### config.mk
export PLATFORM = ihp-sg13g2
export DESIGN_NAME = seq_step_ctrl
export DESIGN_NICKNAME = d
export VERILOG_FILES = /design/src/rtl/seq_ctrl_pkg.sv /design/src/rtl/seq_core.sv /design/src/rtl/seq_step_ctrl.sv
export SDC_FILE = /design/constraint.sdc
export NUM_CORES = 1
export LEC_CHECK = 0
export BUFFER_PORTS_ARGS = -buffer_cell sg13g2_buf_4
export CORE_MARGIN = 17
export CORE_UTILIZATION = 50
export DETAILED_ROUTE_END_ITERATION = 8
export PLACE_DENSITY = 0.83
export SLEW_MARGIN = 20
export SYNTH_ARGS = -nofsm -noshare
export SYNTH_HDL_FRONTEND = slang
export SYNTH_HIERARCHICAL = 1
export SYNTH_SLANG_ARGS = --single-unit
### constraint.sdc
create_clock -name clk -period 1.7 [get_ports clk]
set_input_delay 0.17 -clock clk [delete_from_list [all_inputs] [get_ports clk]]
set_output_delay 0.17 -clock clk [all_outputs]
set_load 0.02 [all_outputs]
### src/rtl/seq_ctrl_pkg.sv
// Shared types and the combinational step function of the three-bit sequence circuit.
package seq_ctrl_pkg;

  localparam int unsigned SEQ_W = 3;

  typedef enum logic [1:0] {IDLE, LOAD, RUN, DONE} ctrl_state_t;

  // State bits are packed as {S0,S1,S2}, so S0 is the MSB.
  function automatic logic [SEQ_W-1:0] seq_next(input logic [SEQ_W-1:0] s);
    logic s0, s1, s2;
    s0 = s[2];
    s1 = s[1];
    s2 = s[0];
    return {~(s1 | s2), s0 | s2, s0 ^ s1};
  endfunction

endpackage

### src/rtl/seq_core.sv
// Three-bit sequence circuit: state register with seed load and step enable.
module seq_core
  import seq_ctrl_pkg::*;
(
  input  logic             clk,
  input  logic             reset_n,
  input  logic             load,
  input  logic [SEQ_W-1:0] seed,
  input  logic             step,
  output logic [SEQ_W-1:0] state,
  output logic [SEQ_W-1:0] next_state,
  output logic             y
);

  assign next_state = seq_next(state);
  assign y          = state[2] & state[1];

  // Core state: load has priority over stepping.
  always_ff @(posedge clk or negedge reset_n) begin
    if (!reset_n) begin
      state <= '0;
    end else if (load) begin
      state <= seed;
    end else if (step) begin
      state <= next_state;
    end
  end

endmodule

### src/rtl/seq_step_ctrl.sv
// Run controller: loads a seed, steps the core, records y history and counts.
module seq_step_ctrl
  import seq_ctrl_pkg::*;
#(
  parameter int unsigned CNT_W  = 8,
  parameter int unsigned HIST_W = 16
) (
  input  logic              clk,
  input  logic              reset_n,
  input  logic              start,
  input  logic [2:0]        seed,
  input  logic [CNT_W-1:0]  num_steps,
  input  logic              hold,
  output logic              busy,
  output logic              done,
  output logic [2:0]        state_o,
  output logic              y,
  output logic [HIST_W-1:0] y_hist,
  output logic [CNT_W-1:0]  ones_cnt,
  output logic [CNT_W-1:0]  steps_done,
  output logic              fixed_pt
);

  ctrl_state_t      state_q, state_nxt;
  logic [2:0]       seed_q;
  logic [CNT_W-1:0] num_q;
  logic [2:0]       core_next;
  logic             load, step;
  logic             y_next, at_fixed, last_step;

  seq_core u_core (
    .clk        (clk),
    .reset_n    (reset_n),
    .load       (load),
    .seed       (seed_q),
    .step       (step),
    .state      (state_o),
    .next_state (core_next),
    .y          (y)
  );

  assign y_next    = core_next[2] & core_next[1];
  assign at_fixed  = (core_next == state_o);
  assign last_step = ((steps_done + CNT_W'(1)) == num_q);

  assign busy = (state_q == LOAD) || (state_q == RUN);
  assign done = (state_q == DONE);

  // Control state register.
  always_ff @(posedge clk or negedge reset_n) begin
    if (!reset_n) begin
      state_q <= IDLE;
    end else begin
      state_q <= state_nxt;
    end
  end

  // Next-state decode and core strobes.
  always_comb begin
    state_nxt = state_q;
    load      = 1'b0;
    step      = 1'b0;
    case (state_q)
      IDLE: if (start) state_nxt = LOAD;
      LOAD: begin
        load      = 1'b1;
        state_nxt = (num_q == '0) ? DONE : RUN;
      end
      RUN: begin
        if (!hold) begin
          step = 1'b1;
          if (last_step || at_fixed) state_nxt = DONE;
        end
      end
      DONE:    state_nxt = IDLE;
      default: state_nxt = IDLE;
    endcase
  end

  // Run parameters are captured only when a start is accepted in IDLE.
  always_ff @(posedge clk or negedge reset_n) begin
    if (!reset_n) begin
      seed_q <= '0;
      num_q  <= '0;
    end else if (state_q == IDLE && start) begin
      seed_q <= seed;
      num_q  <= num_steps;
    end
  end

  // Result registers: cleared on LOAD, updated per executed step, held otherwise.
  always_ff @(posedge clk or negedge reset_n) begin
    if (!reset_n) begin
      y_hist     <= '0;
      ones_cnt   <= '0;
      steps_done <= '0;
      fixed_pt   <= 1'b0;
    end else if (load) begin
      y_hist     <= '0;
      ones_cnt   <= '0;
      steps_done <= '0;
      fixed_pt   <= 1'b0;
    end else if (step) begin
      y_hist     <= {y_hist[HIST_W-2:0], y_next};
      ones_cnt   <= ones_cnt + CNT_W'(y_next);
      steps_done <= steps_done + CNT_W'(1);
      if (at_fixed) fixed_pt <= 1'b1;
    end
  end

endmodule
==> impl_results.md, run 1 <==
* Outcome: completed
* Detailed Routing Iterations Pass 1 at 4
* Max_slew headroom at 80.2%
* Initial antenna violation count at 0
* Crit Reg-Reg Endpoint: ones_cnt[7]$_DFFE_PN0P_
* Congestion Overflow GR at 0
* Antenna violation net count after detailed routing at 0
* Most common cell in the netlist: dfrbpq_1
* Power Density at 674 mW/mm^2
* Crit path launch type: flop
* Largest area contributor in the netlist: dfrbpq_1
* Post-Synthesis Cells at 239
* Vias in the first global route at 1879
* Setup_tns at 0 ns
* I/O pin cnt at 54
* Num rows at 24
* Maximum fanout along the worst path at 6
* Yosys top cell area share at 54.9%
* Setup Fix Bufs, Post-CTS at 0
* Via count at 1813
* IO buf count at 53
* Setup CP Type: reg2reg
* Hold Vio Cnt, Final at 0
* Max-fanout violation count at 0
* Fin. max-slew vios at 0
* Die Width at 128 um
* Die area at 0.0163 sq mm
* Clock sinks at 49
* Synth Flop Type: dfrbpq_1
* Maximum clock insertion buffer count at 2
* Syn_area_per_cell at 18.3 sq um
* Worst-Margin Slew at 0.497 ns
* Post-synthesis sequential area ratio at 54.9%
* Req. time, crit path at 1.81 ns
* Clock Skews at 0.00322 ns
* Syn nets at 254
* Max Cap Viol at 0
* Tap cells at 0
* Critical Path AT at 1.44 ns
* CTS buffer count at 9
* Worst Setup End Kind: flop
* Reg2reg path depth at 6
* Die height at 128 um
* DR DRC count at 0
* Routed WL at 7430 um
* HP Start: num_steps[5]
* Reg-to-reg slack, setup at 0.37 ns
* Clock tree from TritonCTS: done
* Worst Hold Class: in2reg
* Final setup viols at 0
* Hpwl dp at 5940 um
* WHS at 0.125 ns
* Antenna Cells at 0
* Initial Util at 51.8%
* CTS root buffer: buf_4
* P&R area growth vs syn at 22.6%
* WP buf/inv at 0
* Max frequency at 754 MHz
* Crit path cell chain: nor2_1, nand3_1, nor4_2, nand4_1, xor2_1, nor2_1
* VDD IR max at 0.00607 V
* CTS HTree Levels at 3
* Clock latency on the worst-skew pair at 0.23 ns
* Crit path time final at 1.33 ns
* Clk pin slew, worst setup/hold paths at 0.05 ns
* Post-synthesis cell area at 0.00437 sq mm
* Total track usage at 6.72%
* Worst path top cell family by delay: simple AND/OR/NAND/NOR gates
* Final GP Congestion at 0.487
* Count of hold-fix buffers inserted at cts at 0
* Tcrit/Tclk final at 78.0%
* Nets at 327
* DRT iter0 DRCs at 121
* Hold Path End: num_q[5]$_DFFE_PN0P_
* Crit path max-delay cell type: nor4_2
* First-pass GRT wire length at 12100 um
* Most area-consuming cells after synthesis: dfrbpq_1 55%, mux2_1 6.6%, o21ai_1 5.2%, nand3_1 4.6%, xor2_1 4.3%
* Hold depth at 2
* Share of cells above drive strength 1 at 22.1%
* Post-cts gate resize count at 0
* Core area at 0.00845 sq mm
* List of most frequent post-synthesis cells: 49 x dfrbpq_1, 25 x o21ai_1, 22 x nand3_1, 17 x inv_1
* Largest net degree at the start of global routing at 9
* Post-DR vias/cell at 5.72
* Worst setup startpoint: u_core/state[1]$_DFFE_PN0P_
* Detailed-route wire length per cell at 23.4 um
* RSZ-0062 raised after global routing: false
* Most used cell, CP: nor2_1
* RR Startpoint: u_core/state[1]$_DFFE_PN0P_
* CP peak stage delay at 0.28 ns
* Synth warn at 4
* Synthesis-stage register bit count at 49
* Leakage power at 229 nW
* Yosys cell types at 33
-- where the power goes --
group          switching (mW)  total [mW]  internal, mW
logic                   0.499        1.03         0.531
registers               0.185        2.13          1.94
clock network           0.254       0.462         0.207
-- logic make-up (layout without fill, tap and decap cells) --
kind of cell	count (synthesis)	count (layout)	share of synthesized area, %
flops	49	49	54.9
mux	17	17	7.09
simple gates	82	82	17.2
compound gates	40	40	8.83
buf+inv	30	108	5.06
xor+xnor	21	21	6.97
-- registers in the layout, indices dropped and copies added (netlist names) --
register	flops
u_core/state	3
state_q	2
num_q	8
y_hist	16
fixed_pt	1
ones_cnt	8
steps_done	8
seed_q	3
-- final cells by class --
cell class | count | area [sq um]
Inverter | 18 | 103
Clock buffer | 9 | 131
Timing Repair Buffer | 74 | 940
Fill cell | 426 | 3080
Sequential cell | 49 | 2400
Clock inverter | 7 | 38.1
Multi-Input combinational cell | 160 | 1750
-- how the worst max path moves through the flow --
stage | endpoint | slack [ns] | depth (start not counted)
5_1_grt | ones_cnt[7]$_DFFE_PN0P_ | 0.23 | 6
3_3_place_gp | ones_cnt[7]$_DFFE_PN0P_ | 0.49 | 6
6_report | ones_cnt[7]$_DFFE_PN0P_ | 0.37 | 6
3_5_place_dp | ones_cnt[7]$_DFFE_PN0P_ | 0.39 | 6
2_1_floorplan | ones_cnt[7]$_DFFE_PN0P_ | 0.50 | 6
4_1_cts | ones_cnt[7]$_DFFE_PN0P_ | 0.38 | 6
-- per-stage QoR --
| step | total power, mW | instance area [sq um] | setup WS [ns] | cells | util [%] |
|---|---|---|---|---|---|
| final | 3.62 | 5370 | 0.374 | 317 | 63.5 |
| after global routing | 3.82 | 5370 | 0.230 | 317 | 63.5 |
| after CTS | 3.65 | 5370 | 0.381 | 317 | 63.5 |
| after detailed placement | 3.19 | 5200 | 0.391 | 301 | 61.5 |
| after global placement | 3.15 | 5200 | 0.489 | 301 | 61.5 |
| after floorplan | 2.79 | 4370 | 0.498 | 239 | - |
-- placed cells by master (no fill, tap or decap), drive strengths merged, types with 5 or more instances in the layout --
cell type  instances
nor3               5
nor2              17
dfrbpq            49
o21ai             25
nand2             12
a21oi              9
xor2              13
xnor2              8
buf               83
mux2              17
inv               25
nand3             22
-- per-layer routing --
layer | part of all wire, % | wire, um | global-route usage [%]
Metal2 | 56 | 4160 | 17.8
Metal5 | 0 | 0 | 0
Metal3 | 42 | 3150 | 10.0
Metal4 | 1.6 | 119 | 0
Note: power is estimated with default switching activity, not from simulation.
==> inputs of run 2 (changes only) <==
Settings changed: ABC_AREA set to 1, CORE_UTILIZATION 50 to 49, PLACE_DENSITY 0.83 to 0.85.
Clock period 1.7 ns to 1.2 ns, I/O delays scaled along.
==> impl_results.md, run 2 <==
* Outcome: finished, violations left (was completed)
* Failing checks: negative setup slack
* Most area-consuming cells after synthesis: dfrbpq_1 57%, nand2_1 10%, o21ai_1 5.8%, inv_1 4.0%, nor2_1 3.3% (was dfrbpq_1 55%, mux2_1 6.6%, o21ai_1 5.2%, nand3_1 4.6%, xor2_1 4.3%)
* Max frequency at 803 MHz (was 754 MHz)
* Fin. max-slew vios at 0 (unchanged)
* Reg2reg path depth at 11 (was 6)
* Maximum fanout along the worst path at 6 (unchanged)
* Power Density at 933 mW/mm^2 (was 674 mW/mm^2)
* Hpwl dp at 6210 um (was 5940 um)
* CTS root buffer: buf_4 (unchanged)
* Die height at 127 um (was 128 um)
* Leakage power at 209 nW (was 229 nW)
* Syn_area_per_cell at 16.0 sq um (was 18.3 sq um)
* Max-fanout violation count at 0 (unchanged)
* Critical Path AT at 1.36 ns (was 1.44 ns)
* Tap cells at 0 (unchanged)
* Synthesis-stage register bit count at 49 (unchanged)
* Detailed Routing Iterations Pass 1 at 4 (unchanged)
* Crit path launch type: flop (unchanged)
* Yosys top cell area share at 56.9% (was 54.9%)
* WHS at 0.0590 ns (was 0.125 ns)
* Compound-Gate Fraction of Synth Area at 8.38% (was 8.83%)
* DR DRC count at 0 (unchanged)
* Tcrit/Tclk final at 104% (was 78.0%)
* Register area at 0.00241 sq mm (was 0.00240 sq mm)
* Yosys cell types at 25 (was 33)
* Clock sinks at 49 (unchanged)
* P&R area growth vs syn at 32.8% (was 22.6%)
* Share of cells above drive strength 1 at 28.5% (was 22.1%)
* Clock Skews at 0.00311 ns (was 0.00322 ns)
* Initial antenna violation count at 0 (unchanged)
* Setup CP Type: reg2reg (unchanged)
* VDD IR max at 0.0133 V (was 0.00607 V)
* Post-synthesis simple-gate area fraction at 23.3% (was 17.2%)
* Num rows at 24 (unchanged)
* CTS buffer count at 9 (unchanged)
* Setup_tns at -0.117 ns (was 0 ns)
* Clock latency on the worst-skew pair at 0.23 ns (about the same)
* Vias in the first global route at 2121 (was 1879)
* Die Width at 127 um (was 128 um)
* Dpl ws at -0.0839 ns (was 0.391 ns)
* Detailed-route wire length per cell at 20.8 um (was 23.4 um)
* List of most frequent post-synthesis cells: 60 x nand2_1, 49 x dfrbpq_1, 31 x inv_1, 27 x o21ai_1, 19 x nor2_1 (was 49 x dfrbpq_1, 25 x o21ai_1, 22 x nand3_1, 17 x inv_1)
* Final GP Congestion at 0.490 (was 0.487)
* RR Startpoint: steps_done[0]$_DFFE_PN0P_ (was u_core/state[1]$_DFFE_PN0P_)
* Routed WL at 7980 um (was 7430 um)
* Largest net degree at the start of global routing at 9 (unchanged)
* Req. time, crit path at 1.32 ns (was 1.81 ns)
* Post-DR vias/cell at 5.38 (was 5.72)
* Fin worst setup slack at -0.0457 ns (was 0.374 ns)
* Initial Util at 50.5% (was 51.8%)
* Post-synthesis sequential area ratio at 56.9% (was 54.9%)
* Worst Setup End Kind: flop (unchanged)
* Crit Reg-Reg Endpoint: state_q[0]$_DFFE_PN0P_ (was ones_cnt[7]$_DFFE_PN0P_)
* Most frequent cells in the layout: 62 x buf_4, 53 x nand2_1, 48 x buf_1 (was 62 x buf_4, 49 x dfrbpq_1, 25 x o21ai_1)
* Via count at 2059 (was 1813)
* IO buf count at 53 (unchanged)
* Maximum clock insertion buffer count at 2 (unchanged)
* Largest family of logic cells by synthesized area: simple AND/OR/NAND/NOR gates (unchanged)
* Hold depth at 3 (was 2)
* Core area at 0.00836 sq mm (was 0.00845 sq mm)
* Most common cell in the netlist: nand2_1 (was dfrbpq_1)
* First-pass GRT wire length at 12700 um (was 12100 um)
* Nets at 393 (was 327)
* Max_slew headroom at 90.4% (was 80.2%)
* Max Cap Viol at 0 (unchanged)
* Post-synthesis cell area at 0.00422 sq mm (was 0.00437 sq mm)
* Clock tree from TritonCTS: done (unchanged)
* Synth warn at 4 (unchanged)
* Crit path time final at 1.25 ns (was 1.33 ns)
* Congestion Overflow GR at 0 (unchanged)
* Syn nets at 278 (was 254)
* Reg-to-reg slack, setup at -0.05 ns (was 0.37 ns)
* DRT iter0 DRCs at 100 (was 121)
* Final setup viols at 3 (was 0)
* Worst Hold Class: in2reg (unchanged)
* Post-synthesis mux area share at 3.01% (was 7.09%)
* Antenna Cells at 0 (unchanged)
* Area of the multi-input gates at 0.00163 sq mm (was 0.00175 sq mm)
* Hold Path End: num_q[5]$_DFFE_PN0P_ (unchanged)
* Reg with most FFs: y_hist (unchanged)
* HP Start: num_steps[5] (unchanged)
* Clk pin slew, worst setup/hold paths at 0.05 ns (about the same)
* Total track usage at 7.12% (was 6.72%)
* RSZ-0062 raised after global routing: true (was false)
* Most common cell after layout, fill and taps aside: buf_4 (unchanged)
* Largest area contributor in the netlist: dfrbpq_1 (unchanged)
* I/O pin cnt at 54 (unchanged)
* Post-Synthesis Cells at 263 (was 239)
* Hold Vio Cnt, Final at 0 (unchanged)
* Xor and xnor area share after synthesis at 2.75% (was 6.97%)
* Die area at 0.0161 sq mm (was 0.0163 sq mm)
* Filler instances at 418 (was 426)
* Synth Flop Type: dfrbpq_1 (unchanged)
* Max reg flops at 16 (unchanged)
* CTS HTree Levels at 3 (unchanged)
* Worst-Margin Slew at 0.240 ns (was 0.497 ns)
* Antenna violation net count after detailed routing at 0 (unchanged)
run 2: cell count changes after synthesis, sizes merged, moves of 3 or more:
cell / change
nand3: -11
mux2: -10
xor2: -10
and3: -4
inv: +16
nand2: +55
nor4: -3
nand2b: +3
or2: -3
xnor2: -3
nor2: +6
buf: -6
run 2: metrics by stage:
step	power, mW	util (%)	instance area [sq um]	std cells
floorplan	3.89	-	4240	263
global placement	4.50	62.4	5220	344
detailed placement	4.56	62.4	5220	344
CTS	5.23	65.5	5480	372
global route	5.52	67.1	5610	383
finish	5.23	67.1	5610	383
run 2: metal layers:
metal	routed length, um	GRT usage, %	vias up
Metal1	-	-	1111
Metal2	4340	18.3	896
Metal3	3390	11.0	49
Metal4	238	0.119	3
Metal5	9	0	-
run 2: worst max path at each step:
stage | to | cells after the start | start | slack (ns)
detailed placement | ones_cnt[7]$_DFFE_PN0P_ | 15 | u_core/state[0]$_DFFE_PN0P_ | -0.08
global placement | ones_cnt[7]$_DFFE_PN0P_ | 15 | u_core/state[0]$_DFFE_PN0P_ | 0.02
floorplan | ones_cnt[7]$_DFFE_PN0P_ | 15 | u_core/state[2]$_DFFE_PN0P_ | -0.07
CTS | ones_cnt[7]$_DFFE_PN0P_ | 15 | u_core/state[0]$_DFFE_PN0P_ | -0.06
global route | state_q[0]$_DFFE_PN0P_ | 12 | steps_done[0]$_DFFE_PN0P_ | -0.17
finish | state_q[0]$_DFFE_PN0P_ | 11 | steps_done[0]$_DFFE_PN0P_ | -0.05
run 2: power breakdown:
part	switching, mW	total [mW]	internal [mW]
combinational	0.908	1.65	0.741
sequential	0.193	2.94	2.75
clock	0.349	0.642	0.293
run 2: cell type report:
class | count | share of cell area [%]
Sequential cell | 49 | 43.0
Timing Repair Buffer | 110 | 21.4
Multi-Input combinational cell | 174 | 29.1
Clock inverter | 7 | 0.680
Inverter | 34 | 3.50
Clock buffer | 9 | 2.33
run 2: cells by family (layout without fill, tap and decap cells):
group / count (synthesis) / count (layout)
AND/OR/NAND/NOR: 121 / 121
flip-flops: 49 / 49
buffers and inverters: 40 / 160
AO/OA/AOI/OAI: 38 / 38
XOR/XNOR: 8 / 8
multiplexers: 7 / 7
run 2: what timing repair did:
| item | in CTS | in global routing |
|---|---|---|
| setup endpoints to repair | 3 | 28 |
| setup buffers | 12 | 12 |
| pin swaps | 9 | 11 |
| gates resized for setup | 0 | 16 |
| hold buffers | 0 | 0 |
run 2: worst max-delay path, stage by stage (launching register included):
cell	delay, ns
dfrbpq_2	0.22
nand3_1	0.12
nor2_2	0.08
buf_1	0.08
nand4_1	0.15
nand2b_1	0.09
nand2_2	0.07
xor2_1	0.10
nand2_2	0.07
nand2_2	0.04
nand2_2	0.05
a21oi_2	0.05
==> inputs of run 3 (changes only) <==
Settings changed: CORE_UTILIZATION 49 to 50, PLACE_DENSITY 0.85 to 0.77.
Clock period 1.2 ns to 1.5 ns, I/O delays scaled along.
==> impl_results.md, run 3 (same netlist as run 2, synthesis figures left out) <==
* RR Startpoint: u_core/state[0]$_DFFE_PN0P_ (was steps_done[0]$_DFFE_PN0P_)
* Die area at 0.0158 sq mm (was 0.0161 sq mm)
* Detailed-route wire length per cell at 21.3 um (was 20.8 um)
* Clock sinks at 49 (unchanged)
* Crit path max-delay cell type: dfrbpq_2 (unchanged)
* Crit path time final at 1.37 ns (was 1.25 ns)
* Psw at 1.13 mW (was 1.45 mW)
* Crit Reg-Reg Endpoint: ones_cnt[7]$_DFFE_PN0P_ (was state_q[0]$_DFFE_PN0P_)
* Hpwl dp at 6090 um (was 6210 um)
* Max frequency at 729 MHz (was 803 MHz)
* Fin worst setup slack at 0.128 ns (was -0.0457 ns)
* Reg-to-reg slack, setup at 0.13 ns (was -0.05 ns)
* Antenna Cells at 0 (unchanged)
* Detailed Routing Iterations Pass 1 at 4 (unchanged)
* Antenna violation net count after detailed routing at 0 (unchanged)
* Max reg flops at 16 (unchanged)
* Total track usage at 6.83% (was 7.12%)
* Most used cell, CP: nand2_2 (unchanged)
* Critical Path AT at 1.49 ns (was 1.36 ns)
* CTS HTree Levels at 3 (unchanged)
* Sw frac at 27.6% (was 27.7%)
* CTS buffer count at 9 (unchanged)
* Most common cell after layout, fill and taps aside: buf_4 (unchanged)
* Hold Path End: num_q[5]$_DFFE_PN0P_ (unchanged)
* HP Start: num_steps[5] (unchanged)
* Worst Setup End Kind: flop (unchanged)
* Dpl ws at 0.0676 ns (was -0.0839 ns)
* Hold depth at 3 (unchanged)
* Num rows at 23 (was 24)
* P&R area growth vs syn at 25.6% (was 32.8%)
* Leakage power at 199 nW (was 209 nW)
* Initial Util at 53.2% (was 50.5%)
* Reg2reg path depth at 15 (was 11)
* Worst Hold Class: in2reg (unchanged)
* Congestion Overflow GR at 0 (unchanged)
* Register area at 0.00240 sq mm (was 0.00241 sq mm)
* Die Width at 126 um (was 127 um)
* Max-fanout violation count at 0 (unchanged)
* Nets at 361 (was 393)
* Share of cells above drive strength 1 at 23.1% (was 28.5%)
* Fin. max-slew vios at 0 (unchanged)
* I/O pin cnt at 54 (unchanged)
* Reg with most FFs: y_hist (unchanged)
* IO buf count at 53 (unchanged)
* Crit path launch type: flop (unchanged)
* Tcrit/Tclk final at 91.5% (was 104%)
* Post-DR vias/cell at 5.37 (was 5.38)
* Area of the multi-input gates at 0.00159 sq mm (was 0.00163 sq mm)
* Req. time, crit path at 1.62 ns (was 1.32 ns)
* Count of hold-fix buffers inserted at cts at 0 (unchanged)
* Final core occ at 66.8% (was 67.1%)
* Maximum clock insertion buffer count at 2 (unchanged)
* Outcome: completed (was finished, violations left)
* Routed WL at 7470 um (was 7980 um)
* Clock latency on the worst-skew pair at 0.23 ns (about the same)
* Clock tree from TritonCTS: done (unchanged)
* Fin cells at 351 (was 383)
* Most frequent cells in the layout: 62 x buf_4, 60 x nand2_1, 47 x dfrbpq_1 (was 62 x buf_4, 53 x nand2_1, 48 x buf_1)
* DR DRC count at 0 (unchanged)
* Max Cap Viol at 0 (unchanged)
* Largest net degree at the start of global routing at 9 (unchanged)
* Core area at 0.00793 sq mm (was 0.00836 sq mm)
* Vias in the first global route at 1965 (was 2121)
* Final setup viols at 0 (was 3)
* Overall Power at 4.08 mW (was 5.23 mW)
* Worst setup startpoint: u_core/state[0]$_DFFE_PN0P_ (was steps_done[0]$_DFFE_PN0P_)
* Hold Vio Cnt, Final at 0 (unchanged)
* Maximum fanout along the worst path at 5 (was 6)
* Setup_tns at 0 ns (was -0.117 ns)
* CTS root buffer: buf_4 (unchanged)
* VDD IR max at 0.0111 V (was 0.0133 V)
* Sequential power share at 58.0% (was 56.2%)
* RSZ-0062 raised after global routing: true (unchanged)
* Internal power at 2.95 mW (was 3.78 mW)
* DRT iter0 DRCs at 39 (was 100)
* Power Density at 770 mW/mm^2 (was 933 mW/mm^2)
* Final GP Congestion at 0.503 (was 0.490)
* Clock power share at 12.8% (was 12.3%)
* Worst-Margin Slew at 0.290 ns (was 0.240 ns)
* Filler instances at 397 (was 418)
* Initial antenna violation count at 0 (unchanged)
* Die height at 126 um (was 127 um)
* Via count at 1884 (was 2059)
* Clock Skews at 0.00313 ns (was 0.00311 ns)
* Clk pin slew, worst setup/hold paths at 0.05 ns (about the same)
* First-pass GRT wire length at 12000 um (was 12700 um)
* Max_slew headroom at 88.4% (was 90.4%)
* Setup CP Type: reg2reg (unchanged)
* CP peak stage delay at 0.21 ns (was 0.22 ns)
* Crit path cell chain: or2_1, nand2_2, inv_1, nand2_1, nor2b_1, inv_1, nor2_2, and2_2, nand2_2, inv_2, nand2_1, inv_2, nand2_2, o21ai_1, o21ai_1 (was nand3_1, nor2_2, buf_1, nand4_1, nand2b_1, nand2_2, xor2_1, nand2_2, nand2_2, nand2_2, a21oi_2)
* # placed instances at 331 (was 344)
* Comb pwr share at 29.2% (was 31.5%)
* Tap cells at 0 (unchanged)
==> run 3: cell types whose count changed in the layout (fill, tap and decap cells not counted) <==
| cell | previous run | this run |
|---|---|---|
| nor3_2 | 1 | 0 |
| nand2_1 | 53 | 60 |
| inv_2 | 6 | 3 |
| dfrbpq_1 | 42 | 47 |
| nand2_2 | 14 | 7 |
| buf_1 | 48 | 25 |
| buf_2 | 9 | 0 |
| nor2_2 | 8 | 5 |
| nor2_1 | 15 | 18 |
| inv_1 | 35 | 38 |
| nor3_1 | 6 | 7 |
| dfrbpq_2 | 7 | 2 |
==> run 3: power by group through the flow <==
stage          Sequential, mW  Clock [mW]  Combinational (mW)
2_1_floorplan            2.42           0               0.669
3_3_place_gp             2.38           0                1.16
3_5_place_dp             2.39           0                1.18
4_1_cts                  2.37       0.531                1.18
5_1_grt                  2.40       0.581                1.32
6_report                 2.37       0.522                1.19
==> run 3: how the worst max path moves through the flow <==
| stage | to | slack, ns | cells after the start |
|---|---|---|---|
| 2_1_floorplan | ones_cnt[7]$_DFFE_PN0P_ | 0.13 | 15 |
| 3_3_place_gp | ones_cnt[7]$_DFFE_PN0P_ | 0.15 | 15 |
| 3_5_place_dp | ones_cnt[7]$_DFFE_PN0P_ | 0.07 | 15 |
| 4_1_cts | ones_cnt[7]$_DFFE_PN0P_ | 0.05 | 15 |
| 5_1_grt | ones_cnt[7]$_DFFE_PN0P_ | -0.005 | 15 |
| 6_report | ones_cnt[7]$_DFFE_PN0P_ | 0.13 | 15 |
==> run 3: cell type report <==
class / count / area share [%]
multi-input combinational: 174 / 29.9
inverter: 34 / 3.59
clock buffer: 9 / 2.46
sequential: 49 / 45.4
clock inverter: 7 / 0.719
timing repair buffer: 78 / 17.9
==> run 3: repair_timing <==
item / CTS / global route
setup buffers: 0 / 4
endpoints found under the hold margin: 0 / 0
gates resized for setup: 0 / 3
setup endpoints to repair: 0 / 3
==> run 3: metrics by stage <==
stage / cell area (sq um) / hold slack (ns)
floorplan: 4220 / 0.247
global placement: 5090 / 0.288
detailed placement: 5090 / 0.296
CTS: 5260 / 0.0849
global route: 5300 / 0.0721
finish: 5300 / 0.0929
==> run 3: metal layers <==
layer	global-route usage [%]	vias up	wire length, um
Metal1	-	1048	-
Metal2	16.8	802	3850
Metal3	11.2	34	3470
Metal4	0	0	146
Metal5	0	-	0
==> run 3: worst max-delay path: cells and delay by family, from the launching register on <==
family / cells / cell delay (ns)
AOI/OAI and AO/OA: 2 / 0.21
and+or+nand+nor: 9 / 0.66
buffers and inverters: 4 / 0.18
DFF: 1 / 0.21
